This run uses the IHP SG13G2 PDK with a modified .lib file. The gates' delay, capacitance and power values were changed, so the results differ from those of the original IHP SG13G2. The other PDK files (.lef, .gds, wire RC) are unchanged.

**src/rtl/loader_pkg.sv**
```systemverilog
// Shared types and constants for the UART program loader.
// The loader FSM state encoding and the status bytes sent back over TX live here.
package loader_pkg;

   typedef enum logic [2:0] {
      StLen,
      StData,
      StWrite,
      StAck,
      StRun,
      StErrTx,
      StHalt
   } state_e;

   localparam logic [7:0] ACK_BYTE = 8'hAA;
   localparam logic [7:0] ERR_BYTE = 8'hEE;

endpackage

```
**src/rtl/prog_loader_if.sv**
```systemverilog
// Byte-stream, instruction-memory write and status-byte signals of the program loader.
// master is the loader side, slave is the UART / memory side.
interface prog_loader_if #(
   parameter int unsigned ADDR_W = 12
);

   logic              rx_valid;
   logic [7:0]        rx_data;
   logic              rx_ready;
   logic              imem_we;
   logic [ADDR_W-1:0] imem_addr;
   logic [31:0]       imem_wdata;
   logic              tx_valid;
   logic [7:0]        tx_data;
   logic              tx_ready;

   modport master (
      input  rx_valid, rx_data, tx_ready,
      output rx_ready, imem_we, imem_addr, imem_wdata, tx_valid, tx_data
   );

   modport slave (
      output rx_valid, rx_data, tx_ready,
      input  rx_ready, imem_we, imem_addr, imem_wdata, tx_valid, tx_data
   );

endinterface

```
**src/rtl/word_assembler.sv**
```systemverilog
// Collects four accepted bytes little-endian into a 32-bit word.
// word_done_o pulses in the cycle the fourth byte is accepted.
module word_assembler (
   input  logic        clk,
   input  logic        rstn,
   input  logic        byte_valid_i,
   input  logic [7:0]  byte_i,
   output logic [31:0] word_o,
   output logic        word_done_o
);

   logic [1:0]  cnt_q, cnt_d;
   logic [31:0] word_q, word_d;

   always_comb begin
      cnt_d  = cnt_q;
      word_d = word_q;
      if (byte_valid_i) begin
         cnt_d  = cnt_q + 2'd1;
         // Shift right so the first byte ends up in bits [7:0] after four bytes.
         word_d = {byte_i, word_q[31:8]};
      end
   end

   always_ff @(posedge clk) begin
      if (!rstn) begin
         cnt_q  <= 2'd0;
         word_q <= 32'd0;
      end else begin
         cnt_q  <= cnt_d;
         word_q <= word_d;
      end
   end

   assign word_o      = word_q;
   assign word_done_o = byte_valid_i && (cnt_q == 2'd3);

endmodule

```
**src/rtl/prog_loader.sv**
```systemverilog
// UART program loader: receives a word count and that many instruction words, writes them to
// instruction memory, acknowledges over TX and releases the core from reset.
module prog_loader
   import loader_pkg::*;
#(
   parameter int unsigned MAX_WORDS = 1024,
   parameter int unsigned ADDR_W    = 12
) (
   input  logic          clk,
   input  logic          rstn,
   prog_loader_if.master bus,
   output logic          core_rstn,
   output logic          done,
   output logic          err
);

   localparam int unsigned IDX_W = $clog2(MAX_WORDS) + 1;

   state_e            state_q, state_d;
   logic [31:0]       n_q, n_d;
   logic [IDX_W-1:0]  idx_q, idx_d;
   logic              rx_ready_q, rx_ready_d;
   logic              rx_fire;
   logic              word_done;
   logic [31:0]       asm_word;
   logic [31:0]       full_word;
   logic [31:0]       idx_inc;

   assign rx_fire = bus.rx_valid & rx_ready_q;

   word_assembler u_word_assembler (
      .clk          (clk),
      .rstn         (rstn),
      .byte_valid_i (rx_fire),
      .byte_i       (bus.rx_data),
      .word_o       (asm_word),
      .word_done_o  (word_done)
   );

   // Complete word including the byte being accepted this cycle; only meaningful on word_done.
   assign full_word = {bus.rx_data, asm_word[31:8]};
   assign idx_inc   = 32'(idx_q) + 32'd1;

   always_comb begin
      state_d = state_q;
      n_d     = n_q;
      idx_d   = idx_q;
      unique case (state_q)
         StLen: begin
            if (word_done) begin
               n_d   = full_word;
               idx_d = '0;
               if (full_word == 32'd0) begin
                  state_d = StAck;
               end else if (full_word > MAX_WORDS) begin
                  state_d = StErrTx;
               end else begin
                  state_d = StData;
               end
            end
         end
         StData: begin
            if (word_done) state_d = StWrite;
         end
         StWrite: begin
            idx_d   = idx_inc[IDX_W-1:0];
            state_d = (idx_inc == n_q) ? StAck : StData;
         end
         StAck: begin
            if (bus.tx_ready) state_d = StRun;
         end
         StErrTx: begin
            if (bus.tx_ready) state_d = StHalt;
         end
         StRun, StHalt: state_d = state_q;
         default: state_d = StLen;
      endcase
      // Registered so rx_ready is low in the reset cycle and drops the cycle WRITE is entered.
      rx_ready_d = (state_d == StLen) || (state_d == StData);
   end

   always_ff @(posedge clk) begin
      if (!rstn) begin
         state_q    <= StLen;
         n_q        <= 32'd0;
         idx_q      <= '0;
         rx_ready_q <= 1'b0;
      end else begin
         state_q    <= state_d;
         n_q        <= n_d;
         idx_q      <= idx_d;
         rx_ready_q <= rx_ready_d;
      end
   end

   assign bus.rx_ready   = rx_ready_q;
   assign bus.imem_we    = (state_q == StWrite);
   assign bus.imem_addr  = {idx_q[ADDR_W-3:0], 2'b00};
   assign bus.imem_wdata = asm_word;
   assign bus.tx_valid   = (state_q == StAck) || (state_q == StErrTx);
   assign bus.tx_data    = (state_q == StAck)   ? ACK_BYTE :
                           (state_q == StErrTx) ? ERR_BYTE : 8'h00;
   assign core_rstn      = (state_q == StRun);
   assign done           = (state_q == StRun);
   assign err            = (state_q == StHalt);

endmodule

```
**src/flat_wrapper.sv**
```systemverilog
// flat-port wrapper written by rule: the top's interface ports become plain ports
module prog_loader_flat import loader_pkg::*;
#(
   parameter int unsigned MAX_WORDS = 1024,
   parameter int unsigned ADDR_W    = 12
)
  (clk, rstn, core_rstn, done, err, bus_rx_valid, bus_rx_data, bus_tx_ready, bus_rx_ready, bus_imem_we, bus_imem_addr, bus_imem_wdata, bus_tx_valid, bus_tx_data);
  prog_loader_if #(.ADDR_W(ADDR_W)) bus_i ();
  input  logic clk;
  input  logic rstn;
  output logic core_rstn;
  output logic done;
  output logic err;
  input wire logic [$bits(bus_i.rx_valid)-1:0] bus_rx_valid;
  input wire logic [$bits(bus_i.rx_data)-1:0] bus_rx_data;
  input wire logic [$bits(bus_i.tx_ready)-1:0] bus_tx_ready;
  output wire logic [$bits(bus_i.rx_ready)-1:0] bus_rx_ready;
  output wire logic [$bits(bus_i.imem_we)-1:0] bus_imem_we;
  output wire logic [$bits(bus_i.imem_addr)-1:0] bus_imem_addr;
  output wire logic [$bits(bus_i.imem_wdata)-1:0] bus_imem_wdata;
  output wire logic [$bits(bus_i.tx_valid)-1:0] bus_tx_valid;
  output wire logic [$bits(bus_i.tx_data)-1:0] bus_tx_data;
  assign bus_i.rx_valid = bus_rx_valid;
  assign bus_i.rx_data = bus_rx_data;
  assign bus_i.tx_ready = bus_tx_ready;
  assign bus_rx_ready = bus_i.rx_ready;
  assign bus_imem_we = bus_i.imem_we;
  assign bus_imem_addr = bus_i.imem_addr;
  assign bus_imem_wdata = bus_i.imem_wdata;
  assign bus_tx_valid = bus_i.tx_valid;
  assign bus_tx_data = bus_i.tx_data;
  prog_loader #(.MAX_WORDS(MAX_WORDS), .ADDR_W(ADDR_W)) u_core (.clk(clk), .rstn(rstn), .bus(bus_i), .core_rstn(core_rstn), .done(done), .err(err));
endmodule
```
**config.mk**
```make
export PLATFORM = ihp-sg13g2
export DESIGN_NAME = prog_loader_flat
export DESIGN_NICKNAME = d
export VERILOG_FILES = /design/src/rtl/loader_pkg.sv /design/src/rtl/prog_loader_if.sv /design/src/rtl/word_assembler.sv /design/src/rtl/prog_loader.sv /design/src/flat_wrapper.sv
export SDC_FILE = /design/constraint.sdc
export NUM_CORES = 1
export LEC_CHECK = 0
export BUFFER_PORTS_ARGS = -buffer_cell sg13g2_buf_2
export CAP_MARGIN = 15
export CORE_MARGIN = 24
export CORE_UTILIZATION = 55
export CTS_CLUSTER_DIAMETER = 50
export DETAILED_ROUTE_END_ITERATION = 16
export GPL_TIMING_DRIVEN = 0
export LIB_FILES = /design/modified/sg13g2_stdcell_typ_1p20V_25C.lib
export PLACE_DENSITY = 0.79
export SKIP_LAST_GASP = 1
export SYNTH_ARGS = -nofsm -noshare
export SYNTH_HDL_FRONTEND = slang
export SYNTH_SLANG_ARGS = --single-unit
```
**constraint.sdc**
```tcl
create_clock -name clk -period 2.4 [get_ports clk]
set_input_delay 0.24 -clock clk [delete_from_list [all_inputs] [get_ports clk]]
set_output_delay 0.24 -clock clk [all_outputs]
set_load 0.05 [all_outputs]
```
**ihp-sg13g2_excerpts/config.mk**
```make
# From ihp-sg13g2/config.mk (excerpt)
# The design's config.mk overrides what is set with ?=.
export DONT_USE_CELLS += \
sg13g2_lgcp_1 \
sg13g2_sighold \
sg13g2_slgcp_1 \
sg13g2_dfrbp_2
export IO_PLACER_V ?= Metal2
export IO_PLACER_H ?= Metal3
export CORE_MARGIN ?= 17.5
export PLACE_DENSITY ?= 0.65
export MIN_ROUTING_LAYER    ?= Metal2
export MAX_ROUTING_LAYER    ?= Metal5
```
**ihp-sg13g2_excerpts/tech.lef**
```lef
# From ihp-sg13g2/lef/sg13g2_tech.lef (excerpt)
LAYER Metal2
  TYPE ROUTING ;
  DIRECTION VERTICAL ;
  PITCH 0.48 ;
  WIDTH 0.20 ;
END Metal2
LAYER Metal3
  TYPE ROUTING ;
  DIRECTION HORIZONTAL ;
  PITCH 0.42 ;
  WIDTH 0.20 ;
END Metal3
LAYER Metal4
  TYPE ROUTING ;
  DIRECTION VERTICAL ;
  PITCH 0.48 ;
  WIDTH 0.20 ;
END Metal4
LAYER Metal5
  TYPE ROUTING ;
  DIRECTION HORIZONTAL ;
  PITCH 0.42 ;
  WIDTH 0.20 ;
END Metal5
# From ihp-sg13g2/lef/sg13g2_stdcell.lef (excerpt)
SITE CoreSite
  CLASS CORE ;
  SIZE 0.48 BY 3.78 ;
END CoreSite
```
**ihp-sg13g2_excerpts/setRC.tcl**
```tcl
# From ihp-sg13g2/setRC.tcl (excerpt)
# kohm/um and pF/um, for estimates until the routed wires are extracted.
set_layer_rc -layer Metal2 -resistance 2.53519E-03 -capacitance 1.69121E-04
set_layer_rc -layer Metal3 -resistance 1.54329E-03 -capacitance 1.82832E-04
set_layer_rc -layer Metal4 -resistance 6.31424E-04 -capacitance 1.66454E-04
set_layer_rc -layer Metal5 -resistance 6.84051E-04 -capacitance 8.57431E-05
set_wire_rc -signal -resistance 2.07259E-03 -capacitance 1.73072E-04
set_wire_rc -clock -resistance 2.48603E-03 -capacitance 1.44812E-04
```
**ihp-sg13g2_excerpts/modified/cells.lib**
```liberty
/* modified .lib (not the original values) */
/* Excerpt of the modified library that the flow read. It holds, for a selection of cell families,
   the type with the most instances after synthesis of run 1. Some cells of the worst setup path
   after synthesis of run 1 are included. Some of that path's arcs have their delay table, with only
   the index points near the path's slews and loads. The other tables are samples, cut to their
   first index points. Everything else is left out. */
/* /design/modified/sg13g2_stdcell_typ_1p20V_25C.lib (modified) */
library (sg13g2_stdcell_typ_1p20V_25C) {
  delay_model : table_lookup;
  capacitive_load_unit (1,pf);
  leakage_power_unit : "1pW";
  time_unit : "1ns";
  voltage_unit : "1V";
  nom_voltage : 1.2;
  power_lut_template (POWER_7x7ds1) {
    variable_1 : input_transition_time;
    variable_2 : total_output_net_capacitance;
  }
  lu_table_template (TIMING_DELAY_7x7ds1) {
    variable_1 : input_net_transition;
    variable_2 : total_output_net_capacitance;
  }
  power_lut_template (passive_POWER_7x1ds1) {
    variable_1 : input_transition_time;
  }
  cell (sg13g2_a21oi_1) {
    area : 9.072;
    cell_leakage_power : 155.689;
    pin (Y) {
      direction : "output";
      function : "!((A1*A2)+B1)";
      timing () {
        related_pin : "A2";
        timing_sense : negative_unate;
        timing_type : combinational;
        cell_rise (TIMING_DELAY_7x7ds1) {
          index_1 ("0.0186, 0.0966");
          index_2 ("0.001, 0.0234");
          values ( \
            "0.0774732, 0.262896", \
            "0.117206, 0.309688" \
          );
        }
      }
      internal_power () {
        related_pin : "B1";
        rise_power (POWER_7x7ds1) {
          index_1 ("0.0186, 0.0966, 0.174");
          index_2 ("0.001, 0.0234");
          values ( \
            "0.0020284, 0.00243311", \
            "0.00197463, 0.00220801", \
            "0.00211392, 0.00213877" \
          );
        }
      }
    }
    pin (A1) {
      direction : "input";
      capacitance : 0.00304406;
      rise_capacitance : 0.00301578;
      fall_capacitance : 0.00307234;
    }
    pin (A2) {
      direction : "input";
      capacitance : 0.00307998;
      rise_capacitance : 0.00312678;
      fall_capacitance : 0.00303319;
    }
    pin (B1) {
      direction : "input";
      capacitance : 0.00290707;
      rise_capacitance : 0.00297829;
      fall_capacitance : 0.00283587;
    }
  }
  cell (sg13g2_and4_1) {
    area : 14.5152;
    cell_leakage_power : 274.955;
    pin (X) {
      direction : "output";
      function : "(A*B*C*D)";
      timing () {
        related_pin : "C";
        timing_sense : positive_unate;
        timing_type : combinational;
        cell_rise (TIMING_DELAY_7x7ds1) {
          index_1 ("0.0186, 0.0966");
          index_2 ("0.001, 0.0234, 0.039");
          values ( \
            "0.147888, 0.238592, 0.287773", \
            "0.178744, 0.269763, 0.319292" \
          );
        }
      }
    }
    pin (A) {
      direction : "input";
      capacitance : 0.00225128;
      rise_capacitance : 0.00223858;
      fall_capacitance : 0.00226398;
    }
    pin (B) {
      direction : "input";
      capacitance : 0.002371;
      rise_capacitance : 0.00240375;
      fall_capacitance : 0.00233824;
    }
    pin (C) {
      direction : "input";
      capacitance : 0.00236663;
      rise_capacitance : 0.00240822;
      fall_capacitance : 0.00232504;
    }
    pin (D) {
      direction : "input";
      capacitance : 0.00237419;
      rise_capacitance : 0.00242475;
      fall_capacitance : 0.00232362;
    }
  }
  cell (sg13g2_buf_1) {
    area : 7.2576;
    cell_leakage_power : 142.309;
    pin (X) {
      direction : "output";
      function : "A";
    }
    pin (A) {
      direction : "input";
      capacitance : 0.00244446;
      rise_capacitance : 0.00247615;
      fall_capacitance : 0.00241277;
    }
  }
  cell (sg13g2_buf_8) {
    area : 23.5872;
    pin (X) {
      direction : "output";
      function : "A";
      timing () {
        related_pin : "A";
        timing_sense : positive_unate;
        timing_type : combinational;
        cell_rise (TIMING_DELAY_7x7ds1) {
          index_1 ("0.0186, 0.0966");
          index_2 ("0.001, 0.1872");
          values ( \
            "0.0631336, 0.145443", \
            "0.105857, 0.189495" \
          );
        }
      }
    }
    pin (A) {
      direction : "input";
      capacitance : 0.00925104;
      rise_capacitance : 0.00940556;
      fall_capacitance : 0.00909654;
    }
  }
  cell (sg13g2_dfrbpq_1) {
    area : 48.9888;
    cell_leakage_power : 745.353;
    pin (Q) {
      direction : "output";
      function : "IQ";
      timing () {
        related_pin : "CLK";
        timing_sense : non_unate;
        timing_type : rising_edge;
        cell_rise (TIMING_DELAY_7x7ds1) {
          index_1 ("0.0186, 0.0966");
          index_2 ("0.001, 0.0234");
          values ( \
            "0.171943, 0.243712", \
            "0.213271, 0.285672" \
          );
        }
      }
    }
    pin (CLK) {
      direction : "input";
      capacitance : 0.00229883;
      rise_capacitance : 0.00246456;
      fall_capacitance : 0.00210549;
      internal_power () {
        rise_power (passive_POWER_7x1ds1) {
          index_1 ("0.0186, 0.0966");
          values ( \
            "0.00883744, 0.0085284" \
          );
        }
      }
    }
    pin (D) {
      direction : "input";
      capacitance : 0.00117828;
      rise_capacitance : 0.00116991;
      fall_capacitance : 0.00118667;
    }
    pin (RESET_B) {
      direction : "input";
      capacitance : 0.00422193;
      rise_capacitance : 0.00423017;
      fall_capacitance : 0.00421506;
    }
    ff (IQ,IQN) {
      clear : "RESET_B'";
      clocked_on : "CLK";
      next_state : "D";
    }
  }
  cell (sg13g2_inv_1) {
    area : 5.4432;
    cell_leakage_power : 119.706;
    pin (Y) {
      direction : "output";
      function : "!(A)";
      timing () {
        related_pin : "A";
        timing_sense : negative_unate;
        timing_type : combinational;
        cell_rise (TIMING_DELAY_7x7ds1) {
          index_1 ("0.0186, 0.0966, 0.174");
          index_2 ("0.001, 0.0234");
          values ( \
            "0.0380447, 0.157059", \
            "0.0736918, 0.235651", \
            "0.0914997, 0.297906" \
          );
        }
      }
    }
    pin (A) {
      direction : "input";
      capacitance : 0.00260938;
      rise_capacitance : 0.00265647;
      fall_capacitance : 0.0025623;
    }
  }
  cell (sg13g2_mux2_1) {
    area : 18.144;
    cell_leakage_power : 413.85;
    pin (X) {
      direction : "output";
      function : "(!S*A0)+(S*A1)";
      timing () {
        related_pin : "A0";
        timing_sense : positive_unate;
        timing_type : combinational;
        cell_rise (TIMING_DELAY_7x7ds1) {
          index_1 ("0.0186, 0.0966, 0.174");
          index_2 ("0.001, 0.0234");
          values ( \
            "0.107312, 0.203237", \
            "0.155551, 0.251927", \
            "0.188377, 0.285966" \
          );
        }
      }
    }
    pin (A0) {
      direction : "input";
      capacitance : 0.00275274;
      rise_capacitance : 0.00279478;
      fall_capacitance : 0.0027107;
    }
    pin (A1) {
      direction : "input";
      capacitance : 0.00285576;
      rise_capacitance : 0.00289763;
      fall_capacitance : 0.0028139;
    }
    pin (S) {
      direction : "input";
      capacitance : 0.00499981;
      rise_capacitance : 0.00504562;
      fall_capacitance : 0.00495399;
    }
  }
  cell (sg13g2_nand2_1) {
    area : 7.2576;
    cell_leakage_power : 132.43;
    pin (Y) {
      direction : "output";
      function : "!(A*B)";
      internal_power () {
        related_pin : "B";
        rise_power (POWER_7x7ds1) {
          index_1 ("0.0186, 0.0966");
          index_2 ("0.001, 0.0234, 0.039");
          values ( \
            "0.0013427, 0.00144426, 0.00142727", \
            "0.0012377, 0.00135056, 0.00135414" \
          );
        }
      }
    }
    pin (A) {
      direction : "input";
      capacitance : 0.00291479;
      rise_capacitance : 0.00295692;
      fall_capacitance : 0.00287266;
    }
    pin (B) {
      direction : "input";
      capacitance : 0.0030079;
      rise_capacitance : 0.00312699;
      fall_capacitance : 0.0028888;
    }
  }
  cell (sg13g2_nand3b_1) {
    area : 12.7008;
    pin (Y) {
      direction : "output";
      function : "!(!A_N*B*C)";
      timing () {
        related_pin : "C";
        timing_sense : negative_unate;
        timing_type : combinational;
        cell_fall (TIMING_DELAY_7x7ds1) {
          index_1 ("0.174, 0.3294");
          index_2 ("0.001, 0.0234");
          values ( \
            "0.190609, 0.473162", \
            "0.234221, 0.557026" \
          );
        }
      }
    }
    pin (A_N) {
      direction : "input";
      capacitance : 0.00224479;
      rise_capacitance : 0.00227505;
      fall_capacitance : 0.00221452;
    }
    pin (B) {
      direction : "input";
      capacitance : 0.00300282;
      rise_capacitance : 0.00310958;
      fall_capacitance : 0.00289605;
    }
    pin (C) {
      direction : "input";
      capacitance : 0.00301974;
      rise_capacitance : 0.00314226;
      fall_capacitance : 0.00289722;
    }
  }
  cell (sg13g2_nor2_1) {
    area : 7.2576;
    cell_leakage_power : 86.2404;
    pin (Y) {
      direction : "output";
      function : "!(A+B)";
      timing () {
        related_pin : "A";
        timing_sense : negative_unate;
        timing_type : combinational;
        cell_rise (TIMING_DELAY_7x7ds1) {
          index_1 ("0.0186, 0.0966, 0.174");
          index_2 ("0.001, 0.0234, 0.039");
          values ( \
            "0.0469816, 0.193667, 0.29422", \
            "0.0734839, 0.228525, 0.329416", \
            "0.0878842, 0.25894, 0.361117" \
          );
        }
      }
    }
    pin (A) {
      direction : "input";
      capacitance : 0.00252376;
      rise_capacitance : 0.00250011;
      fall_capacitance : 0.00254742;
    }
    pin (B) {
      direction : "input";
      capacitance : 0.00242282;
      rise_capacitance : 0.002484;
      fall_capacitance : 0.00236163;
    }
  }
  cell (sg13g2_o21ai_1) {
    area : 9.072;
    cell_leakage_power : 141.837;
    pin (Y) {
      direction : "output";
      function : "!((A1+A2)*B1)";
      timing () {
        related_pin : "A1";
        timing_sense : negative_unate;
        timing_type : combinational;
        cell_rise (TIMING_DELAY_7x7ds1) {
          index_1 ("0.0186, 0.0966");
          index_2 ("0.001, 0.0234, 0.039");
          values ( \
            "0.10962, 0.366748, 0.542814", \
            "0.156371, 0.419892, 0.596422" \
          );
        }
      }
    }
    pin (A1) {
      direction : "input";
      capacitance : 0.0030344;
      rise_capacitance : 0.00311776;
      fall_capacitance : 0.00295103;
    }
    pin (A2) {
      direction : "input";
      capacitance : 0.00300654;
      rise_capacitance : 0.00317479;
      fall_capacitance : 0.00283829;
    }
    pin (B1) {
      direction : "input";
      capacitance : 0.00288867;
      rise_capacitance : 0.00296966;
      fall_capacitance : 0.00280768;
    }
  }
  cell (sg13g2_or4_1) {
    area : 14.5152;
    cell_leakage_power : 202.298;
    pin (X) {
      direction : "output";
      function : "(A+B+C+D)";
      timing () {
        related_pin : "D";
        timing_sense : positive_unate;
        timing_type : combinational;
        cell_fall (TIMING_DELAY_7x7ds1) {
          index_1 ("0.0966, 0.174");
          index_2 ("0.001, 0.0234, 0.039");
          values ( \
            "0.243201, 0.370332, 0.430945", \
            "0.2782, 0.405914, 0.466972" \
          );
        }
      }
    }
    pin (A) {
      direction : "input";
      capacitance : 0.00207028;
      rise_capacitance : 0.00208082;
      fall_capacitance : 0.00205974;
    }
    pin (B) {
      direction : "input";
      capacitance : 0.00199772;
      rise_capacitance : 0.0020258;
      fall_capacitance : 0.00196965;
    }
    pin (C) {
      direction : "input";
      capacitance : 0.00197151;
      rise_capacitance : 0.0020123;
      fall_capacitance : 0.00193074;
    }
    pin (D) {
      direction : "input";
      capacitance : 0.00190583;
      rise_capacitance : 0.00198926;
      fall_capacitance : 0.00182241;
    }
  }
  cell (sg13g2_tiehi) {
    area : 7.2576;
    cell_leakage_power : 92.3251;
    pin (L_HI) {
      direction : "output";
      function : "1";
    }
  }
  cell (sg13g2_xnor2_1) {
    area : 14.5152;
    cell_leakage_power : 225.93;
    pin (Y) {
      direction : "output";
      function : "!(A^B)";
      timing () {
        related_pin : "A";
        timing_sense : non_unate;
        timing_type : combinational;
        cell_rise (TIMING_DELAY_7x7ds1) {
          index_1 ("0.3294, 0.6408");
          index_2 ("0.001, 0.0234");
          values ( \
            "0.238885, 0.579204", \
            "0.295321, 0.734006" \
          );
        }
      }
    }
    pin (A) {
      direction : "input";
      capacitance : 0.00635262;
      rise_capacitance : 0.00639013;
      fall_capacitance : 0.00631512;
    }
    pin (B) {
      direction : "input";
      capacitance : 0.00574979;
      rise_capacitance : 0.00577386;
      fall_capacitance : 0.00572572;
    }
  }
}
```
The following results are with the modified .lib, not the original.
Word level (Yosys, flattened, before mapping)
Index checks and enable logic that the tools add are counted.
W data, S select, Z words.
Operators by class
  add/subtract/negate cells: 2
  order comparisons: 1
  equal/unequal tests: 10
  mux-type cells: 12
  bitwise gates (word level): 1
  reductions and logical operators: 10
Operators by type and width (count)
  $eq A32 B32 Y1: 1
  $gt A32 B11 Y1 const B: 1
  $logic_not A32 Y1: 1
  $pmux W11 S2: 1
  $mux W3: 6
  $pmux W3 S6: 1
  $mux W8: 2
  $add A11 B1 Y12 const B: 1
  $mux W11: 1
  $eq A3 B3 Y1 const B: 3
  $eq A3 B1 Y1 const B: 2
  $eq A3 B2 Y1 const B: 2
  $logic_not A3 Y1: 2
  $reduce_and A2 Y1: 2
  $add A2 B1 Y2 const B: 1
  $eq A2 B2 Y1 const B: 1
  $logic_or A1 B1 Y1: 2
  $mux W2: 1
  $ne A2 B2 Y1 const B: 1
  $reduce_bool A2 Y1: 1
  $reduce_or A2 Y1: 1
  $and A1 B1 Y1: 1
  $logic_and A1 B1 Y1: 1
Word-level totals
  register bits after elaboration: 81
  input port bits: 12
  output and inout port bits: 58
  word-level logic and storage cells: 42

Longest topological paths before layout
Gate-level depths: netlist of run 1.
  depth after elaboration: 7
  mapped depth: 9
  depth with buffers taken out: 7

By module
From an unflattened synthesis of run 1, not the netlist that was laid out.
Unflattened totals
  cells, all modules: 453
  area total of the unflattened synthesis: 7818.1 µm²
By module, submodules not included
  prog_loader: instances 1, cells an instance 340, area each 4985.9 µm², sequential area each 2302.5 µm²
  word_assembler: instances 1, cells an instance 113, area each 2832.3 µm², sequential area each 1665.6 µm²

Worst setup path after synthesis of run 1
OpenSTA, ideal clock, no wires.
  path type: register to register
  start: register u_core.idx_q[2]
  end: register u_core.state_q[1]
  arrival time: 1.800 ns
  slack: 0.453 ns
  stages on the path, launching flop included: 9
  path buffers: 2
  period minus slack after synthesis: 1.947 ns
  path through: dfrbpq_1 buf_8 and4_1 buf_8 nand4_1 xnor2_1 nand3b_1 or4_1 a21oi_1
Between the ends
  longest elaborated chain between the ends: 4
RTL lines
  start: declaration: line prog_loader.sv:21  | logic [IDX_W-1:0] idx_q, idx_d;
  start signal: assignment: line prog_loader.sv:91  | idx_q <= idx_d;
  $add A11 B1 Y12: line prog_loader.sv:42  | assign idx_inc = 32'(idx_q) + 32'd1;
  $eq A32 B32 Y1: line prog_loader.sv:67  | state_d = (idx_inc == n_q) ? StAck : StData;
  $mux W2: line prog_loader.sv:67
  $pmux W3 S6: line prog_loader.sv:48  | unique case (state_q)
  end signal: assignment: line prog_loader.sv:84  | state_q <= StLen;
  end signal: assignment: line prog_loader.sv:89  | state_q <= state_d;
  end: declaration: line prog_loader.sv:19  | state_e state_q, state_d;
No other way between the ends.
A chain may end at the register's enable or synchronous reset.

Worst setup path after layout of run 1
Ends and elaborated chain as after synthesis.

Cells and area after synthesis of run 1, for the excerpt's cell types
Instances and area
  dfrbpq_1: count 81, total area 3968.1 µm²
  a21oi_1: count 75, total area 680.4 µm²
  nand2_1: count 75, total area 544.3 µm²
  buf_1: count 45, total area 326.6 µm²
  nor2_1: count 23, total area 166.9 µm²
  o21ai_1: count 15, total area 136.1 µm²
  inv_1: count 9, total area 49.0 µm²
  xnor2_1: count 8, total area 116.1 µm²
  and4_1: count 6, total area 87.1 µm²
  buf_8: count 4, total area 94.3 µm²
  or4_1: count 3, total area 43.5 µm²
  mux2_1: count 2, total area 36.3 µm²
  nand3b_1: count 2, total area 25.4 µm²
  tiehi: count 1, total area 7.3 µm²
  types not in the excerpt (19): count 157, total area 1542.0 µm²
  total: count 506, total area 7823.4 µm²

Slew, load and delay along the worst setup path after synthesis of run 1
OpenSTA, ideal clock, no wires.
Start of the path
  path type: register to register
  launch clock arrival: 0.0000 ns
Arc by arc
  dfrbpq_1: pins CLK to Q, transitions rise to rise, slew at the input 0.0000 ns, fanout 2, load 0.0119 pF, cell delay 0.1969 ns, arrival at the output 0.1969 ns
  buf_8: pins A to X, transitions rise to rise, slew at the input 0.0648 ns, fanout 9, load 0.0287 pF, cell delay 0.1008 ns, arrival at the output 0.2977 ns
  and4_1: pins C to X, transitions rise to rise, slew at the input 0.0336 ns, fanout 1, load 0.0094 pF, cell delay 0.1879 ns, arrival at the output 0.4856 ns
  buf_8: pins A to X, transitions rise to rise, slew at the input 0.0691 ns, fanout 10, load 0.0340 pF, cell delay 0.1056 ns, arrival at the output 0.5912 ns
  nand4_1: pins C to Y, transitions rise to fall, slew at the input 0.0367 ns, fanout 4, load 0.0138 pF, cell delay 0.3502 ns, arrival at the output 0.9414 ns
  xnor2_1: pins A to Y, transitions fall to rise, slew at the input 0.3517 ns, fanout 1, load 0.0031 pF, cell delay 0.2761 ns, arrival at the output 1.2175 ns
  nand3b_1: pins C to Y, transitions rise to fall, slew at the input 0.1843 ns, fanout 1, load 0.0018 pF, cell delay 0.2040 ns, arrival at the output 1.4215 ns
  or4_1: pins D to X, transitions fall to fall, slew at the input 0.1049 ns, fanout 2, load 0.0054 pF, cell delay 0.2717 ns, arrival at the output 1.6932 ns
  a21oi_1: pins A2 to Y, transitions fall to rise, slew at the input 0.0736 ns, fanout 1, load 0.0012 pF, cell delay 0.1069 ns, arrival at the output 1.8001 ns
End of the path
  arrival time: 1.8001 ns
  data required time: 2.2533 ns
  slack: 0.4532 ns

The following results are with the modified .lib, not the original.
==> impl_metrics.tcl, run 1 <==
set metrics [dict create \
    outcome "finished with violations" \
    violations "fanout limit" \
    drv_slew 0 \
    wl_microns 16800 \
    diodes 0 \
    root_buffer "buf_4" \
    dieHeight_microns 167 \
    power_density_mw_per_mm2 248 \
    grt_max_degree 17 \
    n_fill_cell 631 \
    clock_latency_ns 0.40 \
    syn_area_per_cell_sq_um 15.5 \
    clock_path_buffers 2 \
    core_area_sq_mm 0.0135 \
    slowest_stage "or4_1" \
    setup.worst_path.end_class "register" \
    place_ws_ns -0.0698 \
    synth_area_sq_mm 0.00782 \
    path_cells "buf_8 > buf_2 > and4_1 > buf_8 > buf_2 > nand3_1 > buf_2 > mux2_1 > nand3b_1 > or4_1 > a21oi_1" \
    regArea_sq_mm 0.00397 \
    drc_errors 0 \
    fp-row-count 30 \
    place.gp.congestion 0.523 \
    drtPass1Iterations 4 \
    clk_pin_slew_ns 0.04 \
    dp.final_hpwl_microns 13100 \
    die_w_microns 167 \
    finalPower_mw 2.44 \
    grt_pass1_vias 4134 \
    hold_ws_ns 0.0886 \
    hp-class "primary input to register" \
    die_area_sq_mm 0.0280 \
    final_nets 722 \
    instances_no_fill 723 \
    io_pins 70 \
    multi_input_area_sq_mm 0.00328 \
    hold_viol_final 0 \
    max_cap_viol_count 0 \
    synth_top_area_share_pct 50.7 \
    initial_utilization_pct 58.0 \
    taps 0 \
    drv_fanout 1 \
    grt.total_usage_pct 8.23 \
    synth_top_area_cell "dfrbpq_1" \
    synth.distinct_cells 33 \
    grt_setup_unrepaired "yes" \
    r2r-start "u_core.idx_q[2]$_SDFFE_PN0P_" \
    antenna_left 0 \
    worst-path-buf-inv 5 \
    antenna_found_initial 0 \
    design_area_sq_mm 0.00984 \
    syn_inst 506 \
    critPathRequiredTime_ns 2.65 \
    p_leak_nw 419 \
    finalWorstSetupSlack_ns 0.139 \
    peakVddDrop_v 0.00491 \
    grt_pass1_wl_microns 26700 \
    critical_path.most_common_cell "buf_2" \
    path_class "register to register" \
    drtIter0Drc 223 \
    slew_headroom_pct 86.3 \
    fmax_ghz 0.442 \
    via_per_inst 5.64 \
    cts_tree "built" \
    setup_viol_count_final 0 \
    worst-path-max-fanout 8 \
    yosysSeqAreaShare_pct 50.7 \
    htree_levels 4 \
    clock_skew_ns 0.00765 \
    period_share_pct 94.2 \
    place_area_sq_mm 0.00925 \
    tightest_slew_ns 0.342 \
    area_delta_synth_final_pct 25.7 \
    crit_family "simple AND/OR/NAND/NOR gates" \
    synth_area_leaders "dfrbpq_1 51%, a21oi_1 8.7%, nand2_1 7.0%, nand3_1 4.5%, buf_1 4.2%" \
    ys_ff_latch 81 \
    dp_cells 686 \
    worstHoldStart "rstn" \
    yosys_warnings 1 \
    grt_overflow 0 \
    vias 4081 \
    wire_per_inst_microns 23.2 \
    final.min_clock_period_ns 2.26 \
    cts_buffers 17 \
    portBuffers 64 \
    max_stage_delay_ns 0.36 \
    drive_gt1_share_pct 16.2 \
    crit_path_start_kind "register" \
    cp_data_arrival_time_ns 2.51 \
    startpoint "u_core.idx_q[2]$_SDFFE_PN0P_" \
    cts_sinks 81 \
]
==> report_power, final <==
| group | internal (mW) | switching (mW) | total, mW |
|---|---|---|---|
| clock | 0.502 | 0.349 | 0.851 |
| sequential | 1.47 | 0.0100 | 1.48 |
| combinational | 0.0243 | 0.0850 | 0.109 |
| total | 1.99 | 0.444 | 2.44 |
==> synthesized netlist by cell type (all sizes together) <==
cell / count
nor2: 23
a22oi: 7
buf: 62
a221oi: 1
nand2: 76
and2: 5
nand2b: 34
xor2: 6
nor2b: 8
and3: 1
nor4: 15
inv: 10
dfrbpq: 81
mux2: 2
nand3: 39
nor3: 9
xnor2: 8
a21o: 4
tielo: 1
tiehi: 1
nand4: 8
or2: 3
or3: 1
o21ai: 15
a21oi: 75
and4: 6
or4: 3
nand3b: 2
==> timing repair <==
item,CTS,global route
setup endpoints to repair,5,28
gates resized for setup,1,14
pin swaps,3,2
endpoints found under the hold margin,0,0
hold buffers,0,0
setup buffers,0,5
==> worst paths after layout <==
kind,to,slack (ns),depth (start not counted)
max,u_core.state_q[1]$_SDFF_PN0_,0.14,11
max reg2reg,u_core.state_q[1]$_SDFF_PN0_,0.14,11
min reg2reg,u_core.u_word_assembler.word_o[1]$_SDFFE_PN0P_,0.40,2
min,u_core.bus.rx_ready$_SDFF_PN0_,0.09,2
==> registers in the layout, indices dropped and copies added, names as in the netlist <==
register / cells
u_core.bus.rx_ready: 1
u_core.idx_q: 11
u_core.state_q: 3
u_core.n_q: 32
u_core.u_word_assembler.cnt_q: 2
u_core.u_word_assembler.word_o: 32
==> cells in the final DEF (no fill, tap or decap), types with 3 or more instances in the layout <==
master	count
tielo	4
nor4_1	14
buf_2	84
a21o_1	4
buf_1	90
or2_1	3
and2_1	5
inv_1	9
nand2_2	9
a21oi_1	75
o21ai_1	15
a22oi_1	7
nand2b_1	34
dfrbpq_1	81
nor2_1	23
nand3_1	39
or4_1	3
buf_8	20
xor2_1	6
nor2b_1	8
nand4_1	8
and4_1	6
tiehi	81
nor3_1	9
xnor2_1	8
nand2_1	67
==> worst register-to-register path, stage by stage, from the launching register on <==
cell      delay, ns
dfrbpq_1       0.22
buf_8          0.10
buf_2          0.12
and4_1         0.21
buf_8          0.10
buf_2          0.13
nand3_1        0.19
buf_2          0.15
mux2_1         0.18
nand3b_1       0.20
or4_1          0.36
a21oi_1        0.14
==> cell type report <==
type | count | area share [%]
multi-input combinational | 351 | 33.3
timing repair buffer | 102 | 8.83
clock buffer | 32 | 5.09
buffer | 62 | 5.55
tie | 85 | 6.27
inverter | 10 | 0.572
sequential | 81 | 40.3
==> through the flow <==
stage                     TNS (ns)  util (%)
after CTS                        0      72.3
after global placement           0      66.7
after global routing      -0.00575      72.9
after floorplan                  0         -
after detailed placement    -0.181      68.5
final                            0      72.9
==> cells by family (layout without fill, tap and decap cells) <==
| kind of cell | Yosys count | count (layout) | share of synthesized area (%) |
|---|---|---|---|
| simple gates | 233 | 233 | 26.1 |
| compound gates | 102 | 102 | 12.2 |
| flops | 81 | 81 | 50.7 |
| buf+inv | 72 | 206 | 7.68 |
| xor+xnor | 14 | 14 | 2.60 |
| other cells | 2 | 85 | 0.186 |
| mux | 2 | 2 | 0.464 |
==> layer usage <==
metal	routed length, microns	up-vias	GRT usage, %
Metal1	-	2109	-
Metal2	8630	1838	20.8
Metal3	7320	131	12.8
Metal4	787	3	0.158
Metal5	24	-	0
(Power assumes the default switching activity.)
==> run 2: changes to the inputs <==
--- a/config.mk
+++ b/config.mk
@@ -12,6 +12,7 @@
 export CTS_CLUSTER_DIAMETER = 50
 export DETAILED_ROUTE_END_ITERATION = 16
 export GPL_TIMING_DRIVEN = 0
+export HOLD_SLACK_MARGIN = 0.15
 export LIB_FILES = /design/modified/sg13g2_stdcell_typ_1p20V_25C.lib
 export PLACE_DENSITY = 0.79
 export SKIP_LAST_GASP = 1
The following results are with the modified .lib, not the original.
==> run 2 against run 1 <==
Compared with the run above: the flow still finishes with violations (fanout limit); wire length is 2.0% higher; global-route usage is 0.13 points higher; worst hold slack better by 0.12 ns; cell count is 1.2% higher; worst setup slack worse by 0.0091 ns; total power is 0.32% higher; first-iteration DRC count is 21% higher; critical path type unchanged; largest power group unchanged.
==> impl_metrics.tcl, run 2 (synthesis gave the netlist of run 1 again) <==
set metrics [dict create \
    outcome "finished with violations" \
    violations "fanout limit" \
    grt_overflow 0 \
    place.gp.congestion 0.523 \
    cts_tree "built" \
    wl_metal4_microns 877 \
    grt_pass1_vias 4190 \
    wire_per_inst_microns 23.4 \
    fmax_ghz 0.440 \
    layout_commonest_cell "buf_1" \
    clock_latency_ns 0.40 \
    path_class "register to register" \
    critical_path.most_common_cell "buf_2" \
    grt_max_degree 17 \
    power_density_mw_per_mm2 245 \
    hold_viol_final 0 \
    vias 4141 \
    tightest_slew_ns 0.330 \
    instances_no_fill 732 \
    hold_ws_ns 0.211 \
    initial_utilization_pct 58.0 \
    p_leak_nw 412 \
    drv_fanout 1 \
    clk_pin_slew_ns 0.04 \
    root_buffer "buf_4" \
    dp_cells 686 \
    slowest_stage "or4_1" \
    final.min_clock_period_ns 2.27 \
    cts_buffers 17 \
    area_delta_synth_final_pct 27.8 \
    grt.total_usage_pct 8.36 \
    final_nets 731 \
    grt_use_metal3_pct 12.8 \
    peakVddDrop_v 0.00490 \
    via_per_inst 5.66 \
    cts_sinks 81 \
    diodes 0 \
    fin_tns_setup_ns 0 \
    final_cell_mix "90 x buf_1, 84 x buf_2, 81 x dfrbpq_1, 81 x tiehi, 75 x a21oi_1" \
    grt_util_metal4_pct 0.269 \
    drive_gt1_share_pct 16.1 \
    crit_path_start_kind "register" \
    grt_setup_unrepaired "yes" \
    clock_skew_ns 0.00536 \
    max_stage_delay_ns 0.37 \
    portBuffers 64 \
    worst-path-max-fanout 8 \
    crit_family "simple AND/OR/NAND/NOR gates" \
    dr_wl_metal3_microns 7340 \
    dieHeight_microns 167 \
    critPathRequiredTime_ns 2.65 \
    die_w_microns 167 \
    max_cap_viol_count 0 \
    antenna_found_initial 0 \
    place_ws_ns -0.0698 \
    hp-class "primary input to register" \
    setup_viol_count_final 0 \
    setup.worst_path.end_class "register" \
    drtPass1Iterations 4 \
    grt_pass1_wl_microns 27100 \
    io_pins 70 \
    taps 0 \
    wl_metal2_microns 8880 \
    worst-path-buf-inv 5 \
    drv_slew 0 \
    path_cells "buf_8 > buf_2 > and4_1 > buf_8 > buf_2 > nand3_1 > buf_2 > mux2_1 > nand3b_1 > or4_1 > a21oi_1" \
    slew_headroom_pct 86.8 \
    clock_path_buffers 2 \
    wl_microns 17100 \
    dp.final_hpwl_microns 13100 \
    drtIter0Drc 270 \
    cp_data_arrival_time_ns 2.52 \
    die_area_sq_mm 0.0280 \
    metal2_usage_pct 21.3 \
    drc_errors 0 \
    antenna_left 0 \
    fp-row-count 30 \
    period_share_pct 94.6 \
    grt-busiest-layer "Metal2" \
    finalWorstSetupSlack_ns 0.130 \
    htree_levels 4 \
    core_area_sq_mm 0.0135 \
]
## run 2: changes by cell type in the layout (fill, tap and decap cells not counted)
cell | previous run | this run
nor4_1 | 14 | 13
dlygate4sd3_1 | 0 | 9
nor4_2 | 1 | 2
## run 2: final timing paths
check                                                                    start                                               to  slack, ns  cells past startpoint
worst min register to register  u_core.u_word_assembler.word_o[1]$_SDFFE_PN0P_   u_core.u_word_assembler.word_o[1]$_SDFFE_PN0P_       0.40                      2
worst max-delay path                              u_core.idx_q[2]$_SDFFE_PN0P_                     u_core.state_q[1]$_SDFF_PN0_       0.13                     11
worst min-delay path                                              bus_rx_valid  u_core.u_word_assembler.word_o[12]$_SDFFE_PN0P_       0.21                      3
worst max register to register                    u_core.idx_q[2]$_SDFFE_PN0P_                     u_core.state_q[1]$_SDFF_PN0_       0.13                     11
## run 2: layer usage
| layer | vias up | share of wire [%] |
|---|---|---|
| Metal3 | 148 | 43 |
| Metal1 | 2122 | - |
| Metal4 | 2 | 5.1 |
| Metal2 | 1869 | 52 |
| Metal5 | - | 0.018 |
## run 2: per-stage QoR
| step | area [sq um] | utilization, % | power, mW |
|---|---|---|---|
| detailed placement | 9250 | 68.5 | 1.60 |
| CTS | 9900 | 73.4 | 2.45 |
| global placement | 9010 | 66.7 | 1.59 |
| global route | 10000 | 74.0 | 2.53 |
| finish | 10000 | 74.0 | 2.45 |
| floorplan | 8430 | - | 1.56 |
## run 2: area by class of cell
class / instances / area, sq um
inverter: 10 / 56.2
tie: 85 / 617
sequential: 81 / 3970
fill: 610 / 3500
clock buffer: 32 / 501
timing repair buffer: 111 / 1020
buffer: 62 / 546
multi-input combinational: 351 / 3290
## run 2: worst reg2reg max path, delay by kind of cell, from the launching register on
kind | cells | stage delay (ns)
compound gates | 1 | 0.14
simple gates | 4 | 0.96
flops | 1 | 0.22
buf+inv | 5 | 0.61
mux | 1 | 0.18
## run 2: timing repair
item                                   CTS  global route
setup endpoints to repair                5            29
resized for setup                        1            15
hold buffers                             9             0
pin swaps                                3             3
endpoints found under the hold margin   17             0
setup buffers                            0             5
## run 2: power breakdown
| part | switching [mW] | internal, mW | total, mW |
|---|---|---|---|
| clock | 0.348 | 0.501 | 0.849 |
| sequential | 0.0103 | 1.47 | 1.48 |
| combinational | 0.0876 | 0.0311 | 0.119 |
| total | 0.446 | 2.00 | 2.45 |
==> run 3: changes to the inputs <==
--- a/config.mk
+++ b/config.mk
@@ -5,7 +5,7 @@
 export SDC_FILE = /design/constraint.sdc
 export NUM_CORES = 1
 export LEC_CHECK = 0
-export BUFFER_PORTS_ARGS = -buffer_cell sg13g2_buf_2
+export BUFFER_PORTS_ARGS = -buffer_cell sg13g2_buf_1
 export CAP_MARGIN = 15
 export CORE_MARGIN = 24
 export CORE_UTILIZATION = 55
The following results are with the modified .lib, not the original.
==> run 3 against run 2 <==
Compared with the run above: the flow still finishes with violations (fanout limit); combinational power shrank 5%; clock-buffer cell count unchanged; via count fell by 1.6%; cell area is 1.7% lower; wire length fell by 0.47%; non-clock buffer count shrank 2; critical endpoint is now u_core.n_q[18]$_SDFFE_PN0P_; largest cell class unchanged.
==> impl_metrics.tcl, run 3 (synthesis gave the netlist of run 1 again) <==
set metrics [dict create \
    slowest_stage "nand2_1" \
    instances_no_fill 730 \
    dp_cells 686 \
    place_ws_ns -0.0755 \
    max_stage_delay_ns 0.28 \
    hp-class "primary input to register" \
    clk_pin_slew_ns 0.04 \
    initial_utilization_pct 58.0 \
    period_share_pct 96.9 \
    dieHeight_microns 167 \
    max_cap_viol_count 0 \
    critical_path.most_common_cell "buf_1" \
    drv_slew 0 \
    antenna_left 0 \
    worst-path-max-fanout 8 \
    setup.worst_path.end_class "register" \
    tightest_slew_ns 0.355 \
    layout_commonest_cell "buf_1" \
    drc_errors 0 \
    taps 0 \
    finalWorstSetupSlack_ns 0.0744 \
    crit_path_start_kind "register" \
    vias 4074 \
    fin_tns_setup_ns 0 \
    worstHoldEndpoint "u_core.bus.rx_ready$_SDFF_PN0_" \
    timing.rr.end "u_core.n_q[18]$_SDFFE_PN0P_" \
    cts_tree "built" \
    antenna_found_initial 0 \
    r2r-start "u_core.bus.rx_ready$_SDFF_PN0_" \
    drtPass1Iterations 4 \
    worstHoldStart "rstn" \
    grt_overflow 0 \
    grt_pass1_wl_microns 26500 \
    power_density_mw_per_mm2 250 \
    finalPower_mw 2.46 \
    final.min_clock_period_ns 2.33 \
    drtIter0Drc 263 \
    clock_path_buffers 2 \
    clock_latency_ns 0.40 \
    peakVddDrop_v 0.00394 \
    cts_buffers 17 \
    place.gp.congestion 0.521 \
    violations "fanout limit" \
    n_fill_cell 650 \
    die_w_microns 167 \
    multi_input_area_sq_mm 0.00327 \
    cp_data_arrival_time_ns 2.57 \
    place_area_sq_mm 0.00913 \
    regToRegSetupSlack_ns 0.07 \
    path_class "register to register" \
    dp.final_hpwl_microns 13100 \
    worst-path-buf-inv 7 \
    drv_fanout 1 \
    grt.total_usage_pct 8.21 \
    critPathRequiredTime_ns 2.64 \
    via_per_inst 5.58 \
    path_cells "buf_2 > nand4_1 > buf_1 > nor4_1 > buf_1 > buf_2 > buf_1 > buf_2 > buf_1 > nand2_1 > a21oi_1" \
    slew_headroom_pct 85.9 \
    grt_max_degree 17 \
    area_delta_synth_final_pct 25.6 \
    outcome "finished with violations" \
    final_cell_mix "158 x buf_1, 81 x dfrbpq_1, 81 x tiehi" \
    hold_viol_final 0 \
    r2r_cells 11 \
    drive_gt1_share_pct 6.58 \
    regArea_sq_mm 0.00397 \
    die_area_sq_mm 0.0280 \
    core_area_sq_mm 0.0135 \
    grt_pass1_vias 3995 \
    diodes 0 \
    portBuffers 64 \
    hold_depth 2 \
    io_pins 70 \
    setup_viol_count_final 0 \
    fp-row-count 30 \
    grt_setup_unrepaired "yes" \
    root_buffer "buf_4" \
    fin_util_pct 72.8 \
    fmax_ghz 0.430 \
    cts_sinks 81 \
    wl_microns 17000 \
    design_area_sq_mm 0.00982 \
    final_nets 729 \
    crit_family "buffers and inverters" \
    htree_levels 4 \
    wire_per_inst_microns 23.3 \
    p_leak_nw 415 \
    clock_skew_ns 0.00999 \
    hold_ws_ns 0.168 \
]
run 3: worst max path at each step:
stage / to / slack (ns) / startpoint / cells after the start
2_1_floorplan: u_core.state_q[1]$_SDFF_PN0_ / 0.45 / u_core.idx_q[2]$_SDFFE_PN0P_ / 8
3_3_place_gp: u_core.state_q[1]$_SDFF_PN0_ / 0.22 / u_core.idx_q[2]$_SDFFE_PN0P_ / 8
3_5_place_dp: u_core.state_q[1]$_SDFF_PN0_ / -0.08 / u_core.idx_q[2]$_SDFFE_PN0P_ / 10
4_1_cts: bus_imem_we / 0.04 / u_core.state_q[2]$_SDFF_PN0_ / 7
5_1_grt: u_core.n_q[18]$_SDFFE_PN0P_ / -0.17 / u_core.bus.rx_ready$_SDFF_PN0_ / 11
6_report: u_core.n_q[18]$_SDFFE_PN0P_ / 0.07 / u_core.bus.rx_ready$_SDFF_PN0_ / 11
run 3: layout make-up:
class / instances / area share [%]
Multi-Input combinational cell: 351 / 33.3
Clock buffer: 32 / 5.10
Timing Repair Buffer: 109 / 8.76
Sequential cell: 81 / 40.4
Inverter: 10 / 0.591
Tie cell: 85 / 6.28
Buffer: 62 / 5.56
run 3: repair_timing:
action	in CTS	in global routing
resized for setup	2	10
endpoints found under the setup margin	3	31
setup buffers	1	4
hold buffers	6	1
hold endpoints to repair	6	1
pin swaps	5	2
run 3: layer usage:
| layer | vias to the layer above | wire, microns | GRT usage (%) |
|---|---|---|---|
| Metal3 | 143 | 7310 | 12.8 |
| Metal4 | 2 | 855 | 0.317 |
| Metal5 | - | 3 | 0 |
| Metal1 | 2125 | - | - |
| Metal2 | 1804 | 8850 | 20.6 |
run 3: power by group:
part           internal (mW)  switching [mW]
Sequential              1.47         0.00986
Clock                  0.501           0.364
Combinational         0.0264          0.0866
run 3: worst register-to-register path: stages (launching register included):
cell      delay, ns
dfrbpq_1       0.20
buf_2          0.14
nand4_1        0.19
buf_1          0.15
nor4_1         0.12
buf_1          0.19
buf_2          0.13
buf_1          0.22
buf_2          0.17
buf_1          0.24
nand2_1        0.28
a21oi_1        0.14
